`src/rtl/pwm_pkg.sv`:
```
// Shared definitions for the PWM generator / capture pair.
//   PWM_W              default field width of a PWM word
//   PERIOD_HI/LO       bit slice of the {period-1} field in a PWM word
//   DUTY_HI/LO         bit slice of the {high-1} field in a PWM word
//   pwm_state_e        capture FSM state encoding
package pwm_pkg;

  localparam int PWM_W     = 8;

  localparam int PERIOD_HI = 2*PWM_W - 1;
  localparam int PERIOD_LO = PWM_W;
  localparam int DUTY_HI   = PWM_W - 1;
  localparam int DUTY_LO   = 0;

  typedef enum logic [0:0] {
    IDLE    = 1'b0,
    MEASURE = 1'b1
  } pwm_state_e;

  // Plain constants for modules that keep the state in a logic vector.
  localparam logic [0:0] ST_IDLE    = IDLE;
  localparam logic [0:0] ST_MEASURE = MEASURE;

endpackage

```
`src/rtl/pwm_capture_if.sv`:
```
// Signal bundle between a PWM source and the capture block.
//   pwm_in       PWM line (may be asynchronous to the capture clock)
//   pwm_word     {period-1, high-1} of the last complete period
//   word_valid   1-cycle pulse when pwm_word updates
//   timeout      1-cycle pulse when no rising edge arrives in 2**WIDTH cycles
//   stuck_level  synchronized line level at the last timeout
// master: drives the line and observes results; slave: the capture block.
interface pwm_capture_if
  import pwm_pkg::*;
#(
  parameter int WIDTH = PWM_W
) ();

  logic                 pwm_in;
  logic [2*WIDTH-1:0]   pwm_word;
  logic                 word_valid;
  logic                 timeout;
  logic                 stuck_level;

  modport master (
    output pwm_in,
    input  pwm_word,
    input  word_valid,
    input  timeout,
    input  stuck_level
  );

  modport slave (
    input  pwm_in,
    output pwm_word,
    output word_valid,
    output timeout,
    output stuck_level
  );

endinterface

```
`src/rtl/pwm_sync_edge.sv`:
```
// Synchronizer and rising-edge detector for the PWM line.
//   clk      system clock
//   reset    synchronous, active-high reset (clears every flop)
//   d        raw, possibly asynchronous input
//   lvl      synchronized level (output of the last sync flop)
//   rise     high for one cycle when lvl goes 0 -> 1
// SYNC_STAGES must be at least 2.
module pwm_sync_edge #(
  parameter int SYNC_STAGES = 2
) (
  input  logic clk,
  input  logic reset,
  input  logic d,
  output logic lvl,
  output logic rise
);

  logic [SYNC_STAGES-1:0] sync_q;
  logic                   lvl_d;

  always_ff @(posedge clk) begin
    if (reset) begin
      sync_q <= '0;
      lvl_d  <= 1'b0;
    end else begin
      sync_q <= {sync_q[SYNC_STAGES-2:0], d};
      lvl_d  <= lvl;
    end
  end

  assign lvl  = sync_q[SYNC_STAGES-1];
  assign rise = lvl & ~lvl_d;

endmodule

```
`src/rtl/pwm_capture.sv`:
```
// PWM capture: measures period and high time of the incoming PWM line and
// publishes them as {period-1, high-1}, the same layout the generator takes.
//   clk          system clock
//   reset        synchronous, active-high reset
//   bus          pwm_capture_if.slave: pwm_in in; pwm_word, word_valid,
//                timeout, stuck_level out
//
// state   | meaning
// --------+----------------------------------------------------------------
// IDLE    | no reference edge yet; waiting for a rise to start measuring
// MEASURE | counting the period that began at the last rise
module pwm_capture
  import pwm_pkg::*;
#(
  parameter int WIDTH       = PWM_W,
  parameter int SYNC_STAGES = 2
) (
  input  logic           clk,
  input  logic           reset,
  pwm_capture_if.slave   bus
);

  localparam logic [WIDTH:0] CNT_ONE = (WIDTH+1)'(1);
  localparam logic [WIDTH:0] CNT_MAX = {1'b1, {WIDTH{1'b0}}};

  logic             lvl;
  logic             rise;
  logic [0:0]       state;
  logic [WIDTH:0]   period_cnt;
  logic [WIDTH:0]   high_cnt;
  logic [WIDTH-1:0] period_field;
  logic [WIDTH-1:0] high_field;

  pwm_sync_edge #(
    .SYNC_STAGES (SYNC_STAGES)
  ) u_sync (
    .clk   (clk),
    .reset (reset),
    .d     (bus.pwm_in),
    .lvl   (lvl),
    .rise  (rise)
  );

  // A full 2**WIDTH period counts to CNT_MAX; minus one it fits WIDTH bits
  // as all-ones, so truncation is exact for every legal period.
  assign period_field = WIDTH'(period_cnt - CNT_ONE);
  assign high_field   = WIDTH'(high_cnt - CNT_ONE);

  always_ff @(posedge clk) begin
    if (reset) begin
      state           <= ST_IDLE;
      period_cnt      <= '0;
      high_cnt        <= '0;
      bus.pwm_word    <= '0;
      bus.word_valid  <= 1'b0;
      bus.timeout     <= 1'b0;
      bus.stuck_level <= 1'b0;
    end else begin
      bus.word_valid <= 1'b0;
      bus.timeout    <= 1'b0;

      case (state)
        ST_IDLE: begin
          // The partial period before the first edge is never published.
          if (rise) begin
            period_cnt <= CNT_ONE;
            high_cnt   <= CNT_ONE;
            state      <= ST_MEASURE;
          end
        end

        ST_MEASURE: begin
          if (rise) begin
            // A rise exactly at CNT_MAX is still a legal full-length period.
            bus.pwm_word   <= {period_field, high_field};
            bus.word_valid <= 1'b1;
            period_cnt     <= CNT_ONE;
            high_cnt       <= CNT_ONE;
          end else if (period_cnt == CNT_MAX) begin
            bus.timeout     <= 1'b1;
            bus.stuck_level <= lvl;
            state           <= ST_IDLE;
          end else begin
            // Every high cycle counts, glitches included.
            period_cnt <= period_cnt + CNT_ONE;
            high_cnt   <= high_cnt + {{WIDTH{1'b0}}, lvl};
          end
        end

        default: state <= ST_IDLE;
      endcase
    end
  end

endmodule

```
`src/flat_wrapper.sv`:
```
// flat-port wrapper written by rule: the top's interface ports become plain ports
module pwm_capture_flat import pwm_pkg::*;
#(
  parameter int WIDTH       = PWM_W,
  parameter int SYNC_STAGES = 2
)
  (clk, reset, bus_pwm_in, bus_pwm_word, bus_word_valid, bus_timeout, bus_stuck_level);
  pwm_capture_if #(.WIDTH(WIDTH)) bus_i ();
  input  logic clk;
  input  logic reset;
  input wire logic [$bits(bus_i.pwm_in)-1:0] bus_pwm_in;
  output wire logic [$bits(bus_i.pwm_word)-1:0] bus_pwm_word;
  output wire logic [$bits(bus_i.word_valid)-1:0] bus_word_valid;
  output wire logic [$bits(bus_i.timeout)-1:0] bus_timeout;
  output wire logic [$bits(bus_i.stuck_level)-1:0] bus_stuck_level;
  assign bus_i.pwm_in = bus_pwm_in;
  assign bus_pwm_word = bus_i.pwm_word;
  assign bus_word_valid = bus_i.word_valid;
  assign bus_timeout = bus_i.timeout;
  assign bus_stuck_level = bus_i.stuck_level;
  pwm_capture #(.WIDTH(WIDTH), .SYNC_STAGES(SYNC_STAGES)) u_core (.clk(clk), .reset(reset), .bus(bus_i));
endmodule
```
`config.mk`:
```
export PLATFORM = asap7
export DESIGN_NAME = pwm_capture_flat
export DESIGN_NICKNAME = d
export VERILOG_FILES = /design/src/rtl/pwm_pkg.sv /design/src/rtl/pwm_capture_if.sv /design/src/rtl/pwm_sync_edge.sv /design/src/rtl/pwm_capture.sv /design/src/flat_wrapper.sv
export SDC_FILE = /design/constraint.sdc
export NUM_CORES = 1
export LEC_CHECK = 0
export BUFFER_PORTS_ARGS = -buffer_cell BUFx2_ASAP7_75t_R
export CAP_MARGIN = 0
export CORE_ASPECT_RATIO = 1.75
export CORE_MARGIN = 3
export CORE_UTILIZATION = 60
export CORNER = BC
export DETAILED_ROUTE_END_ITERATION = 16
export GPL_TIMING_DRIVEN = 0
export PLACE_DENSITY = 0.85
export SLEW_MARGIN = 25
export SYNTH_ARGS = -nofsm -noshare
export SYNTH_HDL_FRONTEND = slang
export SYNTH_SLANG_ARGS = --single-unit
```
`constraint.sdc`:
```
# times in ps, capacitances in fF
create_clock -name clk -period 270 [get_ports clk]
set_input_delay 54 -clock clk [delete_from_list [all_inputs] [get_ports clk]]
set_output_delay 54 -clock clk [all_outputs]
set_load 0.5 [all_outputs]
```
==> qor.txt, run 1 <==
HP Start: bus_pwm_in
Yosys reg bits: 40
Nets: 263
RSZ-0062 raised after global routing: false
Average size of a mapped cell: 0.1313 sq um
TritonCTS Buffers: 5
Starting Density: 62.06%
N_diodes: 0
Most frequent cell after synthesis: DFFHQNx1
Compound-gate portion of the synthesized area: 15.27%
Final count of hold timing violations: 0
CP Class: reg2reg
Seq/Total Area, Yosys: 38.30%
Io pins: 22
Drt wl/cell: 1.567 microns
Crit path DAT: 223 ps
Clock-pin slew on the worst setup and hold paths: 27 ps
Simple-gate portion of the synthesized area: 29.30%
Slew headroom: 84.81%
Core Footprint: 49.08 sq um
Drt pass-1 iters: 4
Max-slew violations: 0
Worst Path Max Fanout: 10
Synth Cell Area: 30.46 sq um
Outcome: finished, final reports clean
Worst setup EP type: register
Crit Reg-Reg Endpoint: u_core.high_cnt[1]
Synth area leader: DFFHQNx1
Setup WS pre-CTS: 79.07 ps
Crit path time final: 190.8 ps
R2R Setup Slk: 79 ps
Top FF cell, synth: DFFHQNx1
Clock sinks: 40
Synth Instances: 232
Setup crit start kind: register
Largest net degree at the start of global routing: 12
Worst R2R Path Depth: 5
Clock buffer depth: 2
Type of the worst min-delay path: in2reg
Site Rows: 34
Hold path depth: 2
CTS Hold Bufs: 0
Tot GR Track Use: 3.582%
Lkg Pwr: 22.07 nW
Adder and majority gate portion of the synthesized area: 0%
Worst-path cell chain: AND5x2 > AND4x2 > BUFx6f > OR2x2 > OA211x2
Post-Route Setup TNS: 0 ps
Area share of xor/xnor cells in the synthesized design: 8.425%
Die ar.: 175.6 sq um
GRT overflow: 0
Routability Congestion: 0.4781
Worst-Margin Slew: 48.62 ps
DR WL M3: 268 microns
Max IR drop VDD: 6066 uV
Starting DRC count in detailed routing: 21
FF-to-FF Start: u_core.period_cnt[3]
WL M2: 200 microns
Area added between synthesis and finish: 13.50%
M4 routed WL: 36 microns
Die H: 15.42 microns
Synth area leaders: DFFHQNx1 38%, XNOR2x2 4.7%, AND2x2 4.6%, NAND2x1 4.3%, OA211x2 4.2%
Global-route wire length before repair: 844 microns
Final routed DRC violation total: 0
Area share of the largest cell type after synthesis: 38.30%
Final setup fails: 0
Worst EP required: 302 ps
CP max stage delay: 58 ps
Root buffer cell: BUFx2
Post-synth net total: 235
Synth Warn #: 1
Final core utilization: 70.44%
Final setup margin: 79.16 ps
Unique cell type count in the Yosys netlist: 31
Final period util: 70.68%
Final HPWL DP: 398.2 microns
Post-route clock skew: 3.057 ps
Final WL: 514 microns
Hold endpoint: u_core.u_sync.sync_q[0]
Async SR Flop Fraction: 0%
Via count: 1963
Die X: 11.39 microns
Fmax: 5.240 GHz
Critical path's slowest cell: DFFHQNx1
Fraction of layout cells with a size suffix above 1: 40.77%
Largest family of logic cells by synthesized area: simple AND/OR/NAND/NOR gates
Vias in the first global route: 1838
DR vias/cell: 5.985
Post-cts gate resize count: 0
CTS tree: done
H-tree depth: 2
Clock Latency Late Sink: 39 ps
I/O Buffers: 21
Post-DRT Antenna Nets: 0
PwrDens: 11130 nW/um^2
# Post-CTS Setup Buffers: 0
Commonest cells post-synth: 40 x DFFHQNx1, 29 x INVx1, 16 x AND2x2, 15 x NAND2x1, 13 x AND3x1
Max-Cap Viols: 0
==> power by group <==
group          internal (W)  switching, W
Clock             0.0000429     0.0000727
Combinational     0.0000190     0.0000227
Sequential         0.000226    0.00000168
==> registers in the layout (all words and copies together) (netlist names), 2 cells and up <==
signal and flops:
u_core.period_cnt 9, u_core.bus.pwm_word 16, u_core.u_sync.sync_q 2, u_core.high_cnt 8
==> layer usage <==
metal	vias to the layer above	GRT usage (%)	part of all wire [%]
M4	10	1.190	7.0
M5	0	0.8628	1.6
M2	1041	7.540	39
M7	-	0	0
M3	82	7.587	52
M1	830	-	-
M6	0	0	0
==> placed cells by master (no fill, tap or decap), drive strengths merged, types with 4 or more instances in the layout <==
master  netlist  final
OR3          11     11
AO221         4      4
DFFHQN       40     40
OA21          7      7
OA211        11     11
OR2           7      7
NOR3          5      5
OR4           6      6
INV          29     29
AOI21         9      9
NOR2         12     12
XNOR2         9      9
AND3         13     13
NAND2        15     15
BUF          16     44
AND2         16     16
XOR2          7      7
AO32          4      4
==> kinds of logic (layout without fill, tap and decap cells) <==
logic type,count (synthesis),in the layout
AO/OA/AOI/OAI,40,40
buffers and inverters,45,73
AND/OR/NAND/NOR,91,91
XOR/XNOR,16,16
flip-flops,40,40
==> layout make-up <==
cell class                      count  area, sq um
Sequential cell                    40        11.66
Clock buffer                        7       0.5978
Fill cell                         275        14.51
Inverter                           29        1.268
Multi-Input combinational cell    147        16.14
Tap cell                           68        1.983
Timing Repair Buffer               21        1.531
Buffer                             16        1.385
==> stage by stage <==
step                instance area [sq um]  hold slack, ps  std cells   power, W
floorplan                           30.46           32.84        232  0.0002721
global placement                    33.97           33.39        321  0.0002778
detailed placement                  33.97           34.64        321  0.0002781
CTS                                 34.57           23.35        328  0.0003847
global route                        34.57           21.88        328  0.0003927
finish                              34.57           23.27        328  0.0003847
==> worst max-delay path, delay by kind of cell, from the launching register on <==
kind | cells | cell delay, ps
AO/OA/AOI/OAI | 1 | 19
buffers and inverters | 1 | 19
flip-flops | 1 | 58
AND/OR/NAND/NOR | 3 | 86
==> worst max-delay path by stage <==
stage / from / end / cells past startpoint
final: u_core.period_cnt[3] / u_core.high_cnt[1] / 5
after global routing: u_core.period_cnt[3] / u_core.high_cnt[1] / 5
after CTS: u_core.period_cnt[3] / u_core.high_cnt[1] / 5
after detailed placement: u_core.period_cnt[3] / u_core.high_cnt[1] / 5
after global placement: u_core.period_cnt[2] / u_core.high_cnt[1] / 5
after floorplan: u_core.period_cnt[2] / u_core.high_cnt[1] / 5
(Power assumes the default switching activity.)
==> run 2: changes to the inputs <==
CORE_UTILIZATION = 59   (was 60)
PLACE_DENSITY = 0.84   (was 0.85)
clock period = 195 ps   (was 270 ps; I/O delays follow)
==> qor.txt, run 2 (synthesized netlist as in run 1, its figures left out) <==
I/O Buffers: 21 (unchanged)
Io pins: 22 (unchanged)
Starting Density: 61.44% (-0.62 points)
Worst R2R Path Depth: 5 (unchanged)
Max-slew violations: 0 (unchanged)
CP Class: reg2reg
Final routed DRC violation total: 0 (unchanged)
Worst setup EP type: register
Crit path time final: 192.0 ps (+1.114 ps)
Drt pass-1 iters: 2 (-2)
Root buffer cell: BUFx2
DP Area: 33.97 sq um (unchanged)
RSZ-0062 raised after global routing: false
Clock-pin slew on the worst setup and hold paths: 27 ps (about the same)
Final count of hold timing violations: 0 (unchanged)
Core Footprint: 49.57 sq um (+1.0%)
Post-route cell area: 34.73 sq um (+0.46%)
Tot GR Track Use: 3.580% (about the same)
Setup crit start kind: register
Top reg by flops: u_core.bus.pwm_word
Crit Reg-Reg Endpoint: u_core.high_cnt[1]
Largest net degree at the start of global routing: 13 (+1)
Die X: 11.43 microns (+0.40%)
Post-route clock skew: 3.916 ps (+0.8593 ps)
CTS Hold Bufs: 0 (unchanged)
Site Rows: 34 (unchanged)
Routability Congestion: 0.4768 (-0.27%)
Fraction of layout cells with a size suffix above 1: 41.38% (+0.61 points)
Area added between synthesis and finish: 14.02%
Max FFs per register: 16 (unchanged)
Die H: 15.50 microns (+0.52%)
Fmax: 5.210 GHz (-0.58%)
Max-Cap Viols: 0 (unchanged)
Worst Path Max Fanout: 10 (unchanged)
Final period util: 98.44% (+28 points)
Slew headroom: 84.71% (-0.099 points)
Post-DRT Antenna Nets: 0 (unchanged)
Clock Latency Late Sink: 40 ps (about the same)
Final WL: 519 microns (+0.97%)
Most frequent cells in the layout: 39 x DFFHQNx1, 38 x BUFx2, 29 x INVx1
TritonCTS Buffers: 5 (unchanged)
DR vias/cell: 5.991 (+0.10%)
Drt wl/cell: 1.578 microns (+0.67%)
Hold endpoint: u_core.u_sync.sync_q[0]
Post-Route Setup TNS: 0 ps (unchanged)
HP Start: bus_pwm_in
# Post-CTS Setup Buffers: 0 (unchanged)
Global-route wire length before repair: 858 microns (+1.7%)
Final setup margin: 3.048 ps (-76.11 ps)
Top flop regs: u_core.bus.pwm_word x16, u_core.period_cnt x9, u_core.high_cnt x8
Setup WS pre-CTS: 4.385 ps (-74.68 ps)
Crit path DAT: 223 ps (about the same)
Register area: 11.68 sq um (+0.13%)
Type of the worst min-delay path: in2reg
Commonest non-fill, non-tap cell in the layout: DFFHQNx1
Final setup fails: 0 (unchanged)
Die ar.: 177.2 sq um (+0.92%)
PwrDens: 15980 nW/um^2 (+44%)
Post-cts gate resize count: 0 (unchanged)
Nets: 263 (unchanged)
Outcome: finished, final reports clean
CTS tree: done
H-tree depth: 2 (unchanged)
Via count: 1971 (+0.41%)
GRT overflow: 0 (unchanged)
# fillers: 280 (+1.8%)
FF-to-FF Start: u_core.period_cnt[3]
Vias in the first global route: 1853 (+0.82%)
Hold path depth: 2 (unchanged)
Lkg Pwr: 22.26 nW (+0.87%)
Max IR drop VDD: 10220 uV (+69%)
Final core utilization: 70.06% (-0.38 points)
Clock buffer depth: 2 (unchanged)
Starting DRC count in detailed routing: 48 (+130%)
Worst-Margin Slew: 48.94 ps (+0.3161 ps)
N_diodes: 0 (unchanged)
Final HPWL DP: 400.5 microns (+0.58%)
Footprint of the multi-input gates: 16.14 sq um (unchanged)
Clock sinks: 40 (unchanged)
R2R Setup Slk: 3 ps (-76 ps)
Worst EP required: 226 ps (-76 ps)
## run 2: how the worst max path moves through the flow
stage | from | end | cells past startpoint
floorplan | u_core.period_cnt[2] | u_core.high_cnt[1] | 5
global placement | u_core.period_cnt[2] | u_core.high_cnt[1] | 5
detailed placement | u_core.period_cnt[3] | u_core.high_cnt[1] | 5
CTS | u_core.period_cnt[3] | u_core.high_cnt[1] | 5
global route | u_core.period_cnt[3] | u_core.high_cnt[1] | 5
finish | u_core.period_cnt[3] | u_core.high_cnt[1] | 5
## run 2: power by group
group	total, W	internal, W	switching (W)
logic	0.0000577	0.0000264	0.0000313
clock network	0.000182	0.0000789	0.000103
registers	0.000315	0.000313	0.00000236
## run 2: area by class of cell
type	count	area share, %
Multi-Input combinational cell	147	46.47
Timing Repair Buffer	21	4.408
Clock buffer	7	1.931
Buffer	16	3.988
Tap cell	68	5.709
Inverter	29	3.652
Sequential cell	40	33.63
Clock inverter	1	0.2099
## run 2: through the flow
step | std cells | power (W) | hold slack, ps
floorplan | 232 | 0.0003768 | 32.84
global placement | 321 | 0.0003847 | 33.43
detailed placement | 321 | 0.0003852 | 34.71
CTS | 329 | 0.0005578 | 8.112
global route | 329 | 0.0005698 | 7.147
finish | 329 | 0.0005550 | 8.938
## run 2: layer usage
layer	wire length, microns	track usage [%]	up-vias	share of wire (%)
M1	-	-	831	-
M2	211	7.741	1042	41
M3	265	7.571	83	51
M4	32	0.9899	15	6.2
M5	9	0.8579	0	1.7
M6	0	0	0	0
M7	0	0	-	0
## run 2: worst max-delay path: stages, from the launching register on
cell and delay (ps):
DFFHQNx1 57, AND5x2 38, AND4x2 32, BUFx6f 18, OR2x2 16, OA211x2 19
==> run 3: changes to the inputs <==
BUFFER_PORTS_ARGS = unset   (was -buffer_cell BUFx2_ASAP7_75t_R)
CORE_UTILIZATION = 60   (was 59)
DONT_BUFFER_PORTS = 1   (was unset)
PLACE_DENSITY = 0.81   (was 0.84)
==> qor.txt, run 3 (synthesized netlist as in run 1, its figures left out) <==
Max-Cap Viols: 0 (unchanged)
Clock Latency Late Sink: 40 ps (about the same)
Placed insts: 300 (-6.5%)
Worst-path cell chain: AND5x2 > AND4x2 > BUFx6f > OR2x2 > OA211x2
RSZ-0062 raised after global routing: false
Final routed DRC violation total: 0 (unchanged)
Clock-pin slew on the worst setup and hold paths: 28 ps (about the same)
Top flop regs: u_core.bus.pwm_word x16, u_core.period_cnt x9, u_core.high_cnt x8
DR vias/cell: 6.120 (+2.2%)
Slew headroom: 84.91% (+0.20 points)
Die X: 11.39 microns (-0.40%)
Final setup fails: 0 (unchanged)
Starting DRC count in detailed routing: 23 (-52%)
Crit path DAT: 224 ps (about the same)
Starting Density: 62.06% (+0.62 points)
Die ar.: 175.6 sq um (-0.92%)
TritonCTS Buffers: 5 (unchanged)
Crit path time final: 191.4 ps (-0.5197 ps)
Clock sinks: 40 (unchanged)
Post-DRT Antenna Nets: 0 (unchanged)
Drt wl/cell: 1.663 microns (+5.4%)
Total chip power: 0.0005544 W (-0.11%)
Tot GR Track Use: 3.641% (+0.062 points)
Commonest non-fill, non-tap cell in the layout: DFFHQNx1
Via count: 1891 (-4.1%)
Global-route wire length before repair: 836 microns (-2.6%)
Worst setup EP type: register
Post-route clock skew: 4.000 ps (+0.08357 ps)
Die H: 15.42 microns (-0.52%)
Worst-Margin Slew: 48.29 ps (-0.6447 ps)
Core Footprint: 49.08 sq um (-1.0%)
Top reg by flops: u_core.bus.pwm_word
Fmax: 5.224 GHz (+0.27%)
Final period util: 98.17% (-0.27 points)
Drt pass-1 iters: 2 (unchanged)
Worst R2R Path Depth: 5 (unchanged)
Critical path's slowest cell: DFFHQNx1
CTS tree: done
Routability Congestion: 0.4745 (-0.48%)
Post-Route Setup TNS: 0 ps (unchanged)
Vias in the first global route: 1795 (-3.1%)
Root buffer cell: BUFx2
Outcome: finished, final reports clean
GRT overflow: 0 (unchanged)
Worst Path Max Fanout: 10 (unchanged)
CP max stage delay: 58 ps (about the same)
Area added between synthesis and finish: 9.190%
N_diodes: 0 (unchanged)
I/O Buffers: 0 (-100%)
CP delay by family, top: simple AND/OR/NAND/NOR gates
Largest net degree at the start of global routing: 13 (unchanged)
Setup crit start kind: register
Final count of hold timing violations: 0 (unchanged)
Final HPWL DP: 399.5 microns (-0.25%)
Hold path depth: 2 (unchanged)
Final WL: 514 microns (-0.96%)
Clock buffer depth: 2 (unchanged)
Nets: 243 (-7.6%)
Lkg Pwr: 20.88 nW (-6.2%)
Critical path depth: 5 (unchanged)
Max-slew violations: 0 (unchanged)
Post-cts gate resize count: 0 (unchanged)
H-tree depth: 2 (unchanged)
Most frequent cells in the layout: 40 x DFFHQNx1, 29 x INVx1, 18 x BUFx2
Non-filler cells, final: 309 (-6.1%)
CP Class: reg2reg
Worst EP required: 228 ps (+2 ps)
Crit path buf inv count: 1 (unchanged)
Max IR drop VDD: 7470 uV (-27%)
PwrDens: 16670 nW/um^2 (+4.3%)
Fraction of layout cells with a size suffix above 1: 36.10% (-5.3 points)
Type of the worst min-delay path: in2reg
Io pins: 22 (unchanged)
Max FFs per register: 16 (unchanged)
Site Rows: 34 (unchanged)
-- run 3: changes by cell type in the layout (fill, tap and decap cells not counted) --
cell and delta:
BUFx2 -20, DFFHQNx1 +1, DFFHQNx2 -1
-- run 3: area by class of cell --
class                   count  area, sq um
fillers                   279        15.82
plain buffers              16        1.385
multi-input cells         147        16.14
well taps                  68        1.983
repair buffers              1      0.07290
clock inverters             1      0.07290
inverters                  29        1.268
clock buffers               7       0.6707
flip-flops and latches     40        11.66
-- run 3: per-layer routing --
metal  wire length, microns  vias up  part of all wire [%]  GRT usage, %
M1                        -      791                     -             -
M3                      260       68                    51         7.570
M5                       13        0                   2.5         1.128
M7                        0        -                     0             0
M2                      207     1016                    40         7.630
M4                       32       16                   6.2         1.190
M6                        0        0                     0             0
-- run 3: repair_timing --
item,CTS,global route
setup buffers,0,0
hold endpoints to repair,1,0
hold buffers,1,0
-- run 3: worst register-to-register path, stage delays in order (launching register included) --
cell and delay (ps):
DFFHQNx1 58, AND5x2 39, AND4x2 32, BUFx6f 19, OR2x2 17, OA211x2 19
-- run 3: path summary, 6_finish.rpt --
| path | from | endpoint | slack [ps] |
|---|---|---|---|
| setup reg to reg | u_core.period_cnt[3] | u_core.high_cnt[1] | 4 |
| hold reg to reg | u_core.u_sync.sync_q[0] | u_core.u_sync.sync_q[1] | 35 |
| setup / recovery | u_core.period_cnt[3] | u_core.high_cnt[1] | 4 |
| hold / removal | bus_pwm_in | u_core.u_sync.sync_q[0] | 9 |
-- run 3: report_power, final --
group | total [W] | switching, W | leakage [nW] | internal (W)
Sequential | 0.000315 | 0.00000228 | 6.58 | 0.000313
Clock | 0.000184 | 0.000105 | 0.538 | 0.0000788
Combinational | 0.0000555 | 0.0000306 | 13.8 | 0.0000248
Total | 0.000554 | 0.000138 | 20.9 | 0.000416
-- run 3: stage by stage --
stage | utilization (%) | setup slack [ps] | cell area, sq um | hold WS [ps]
6_report | 67.77 | 3.567 | 33.26 | 8.808
2_1_floorplan | - | 11.44 | 30.46 | 32.84
5_1_grt | 67.77 | 0.5887 | 33.26 | 7.496
3_3_place_gp | 66.10 | 5.069 | 32.44 | 33.30
3_5_place_dp | 66.10 | 4.452 | 32.44 | 33.93
4_1_cts | 67.77 | 5.388 | 33.26 | 8.198
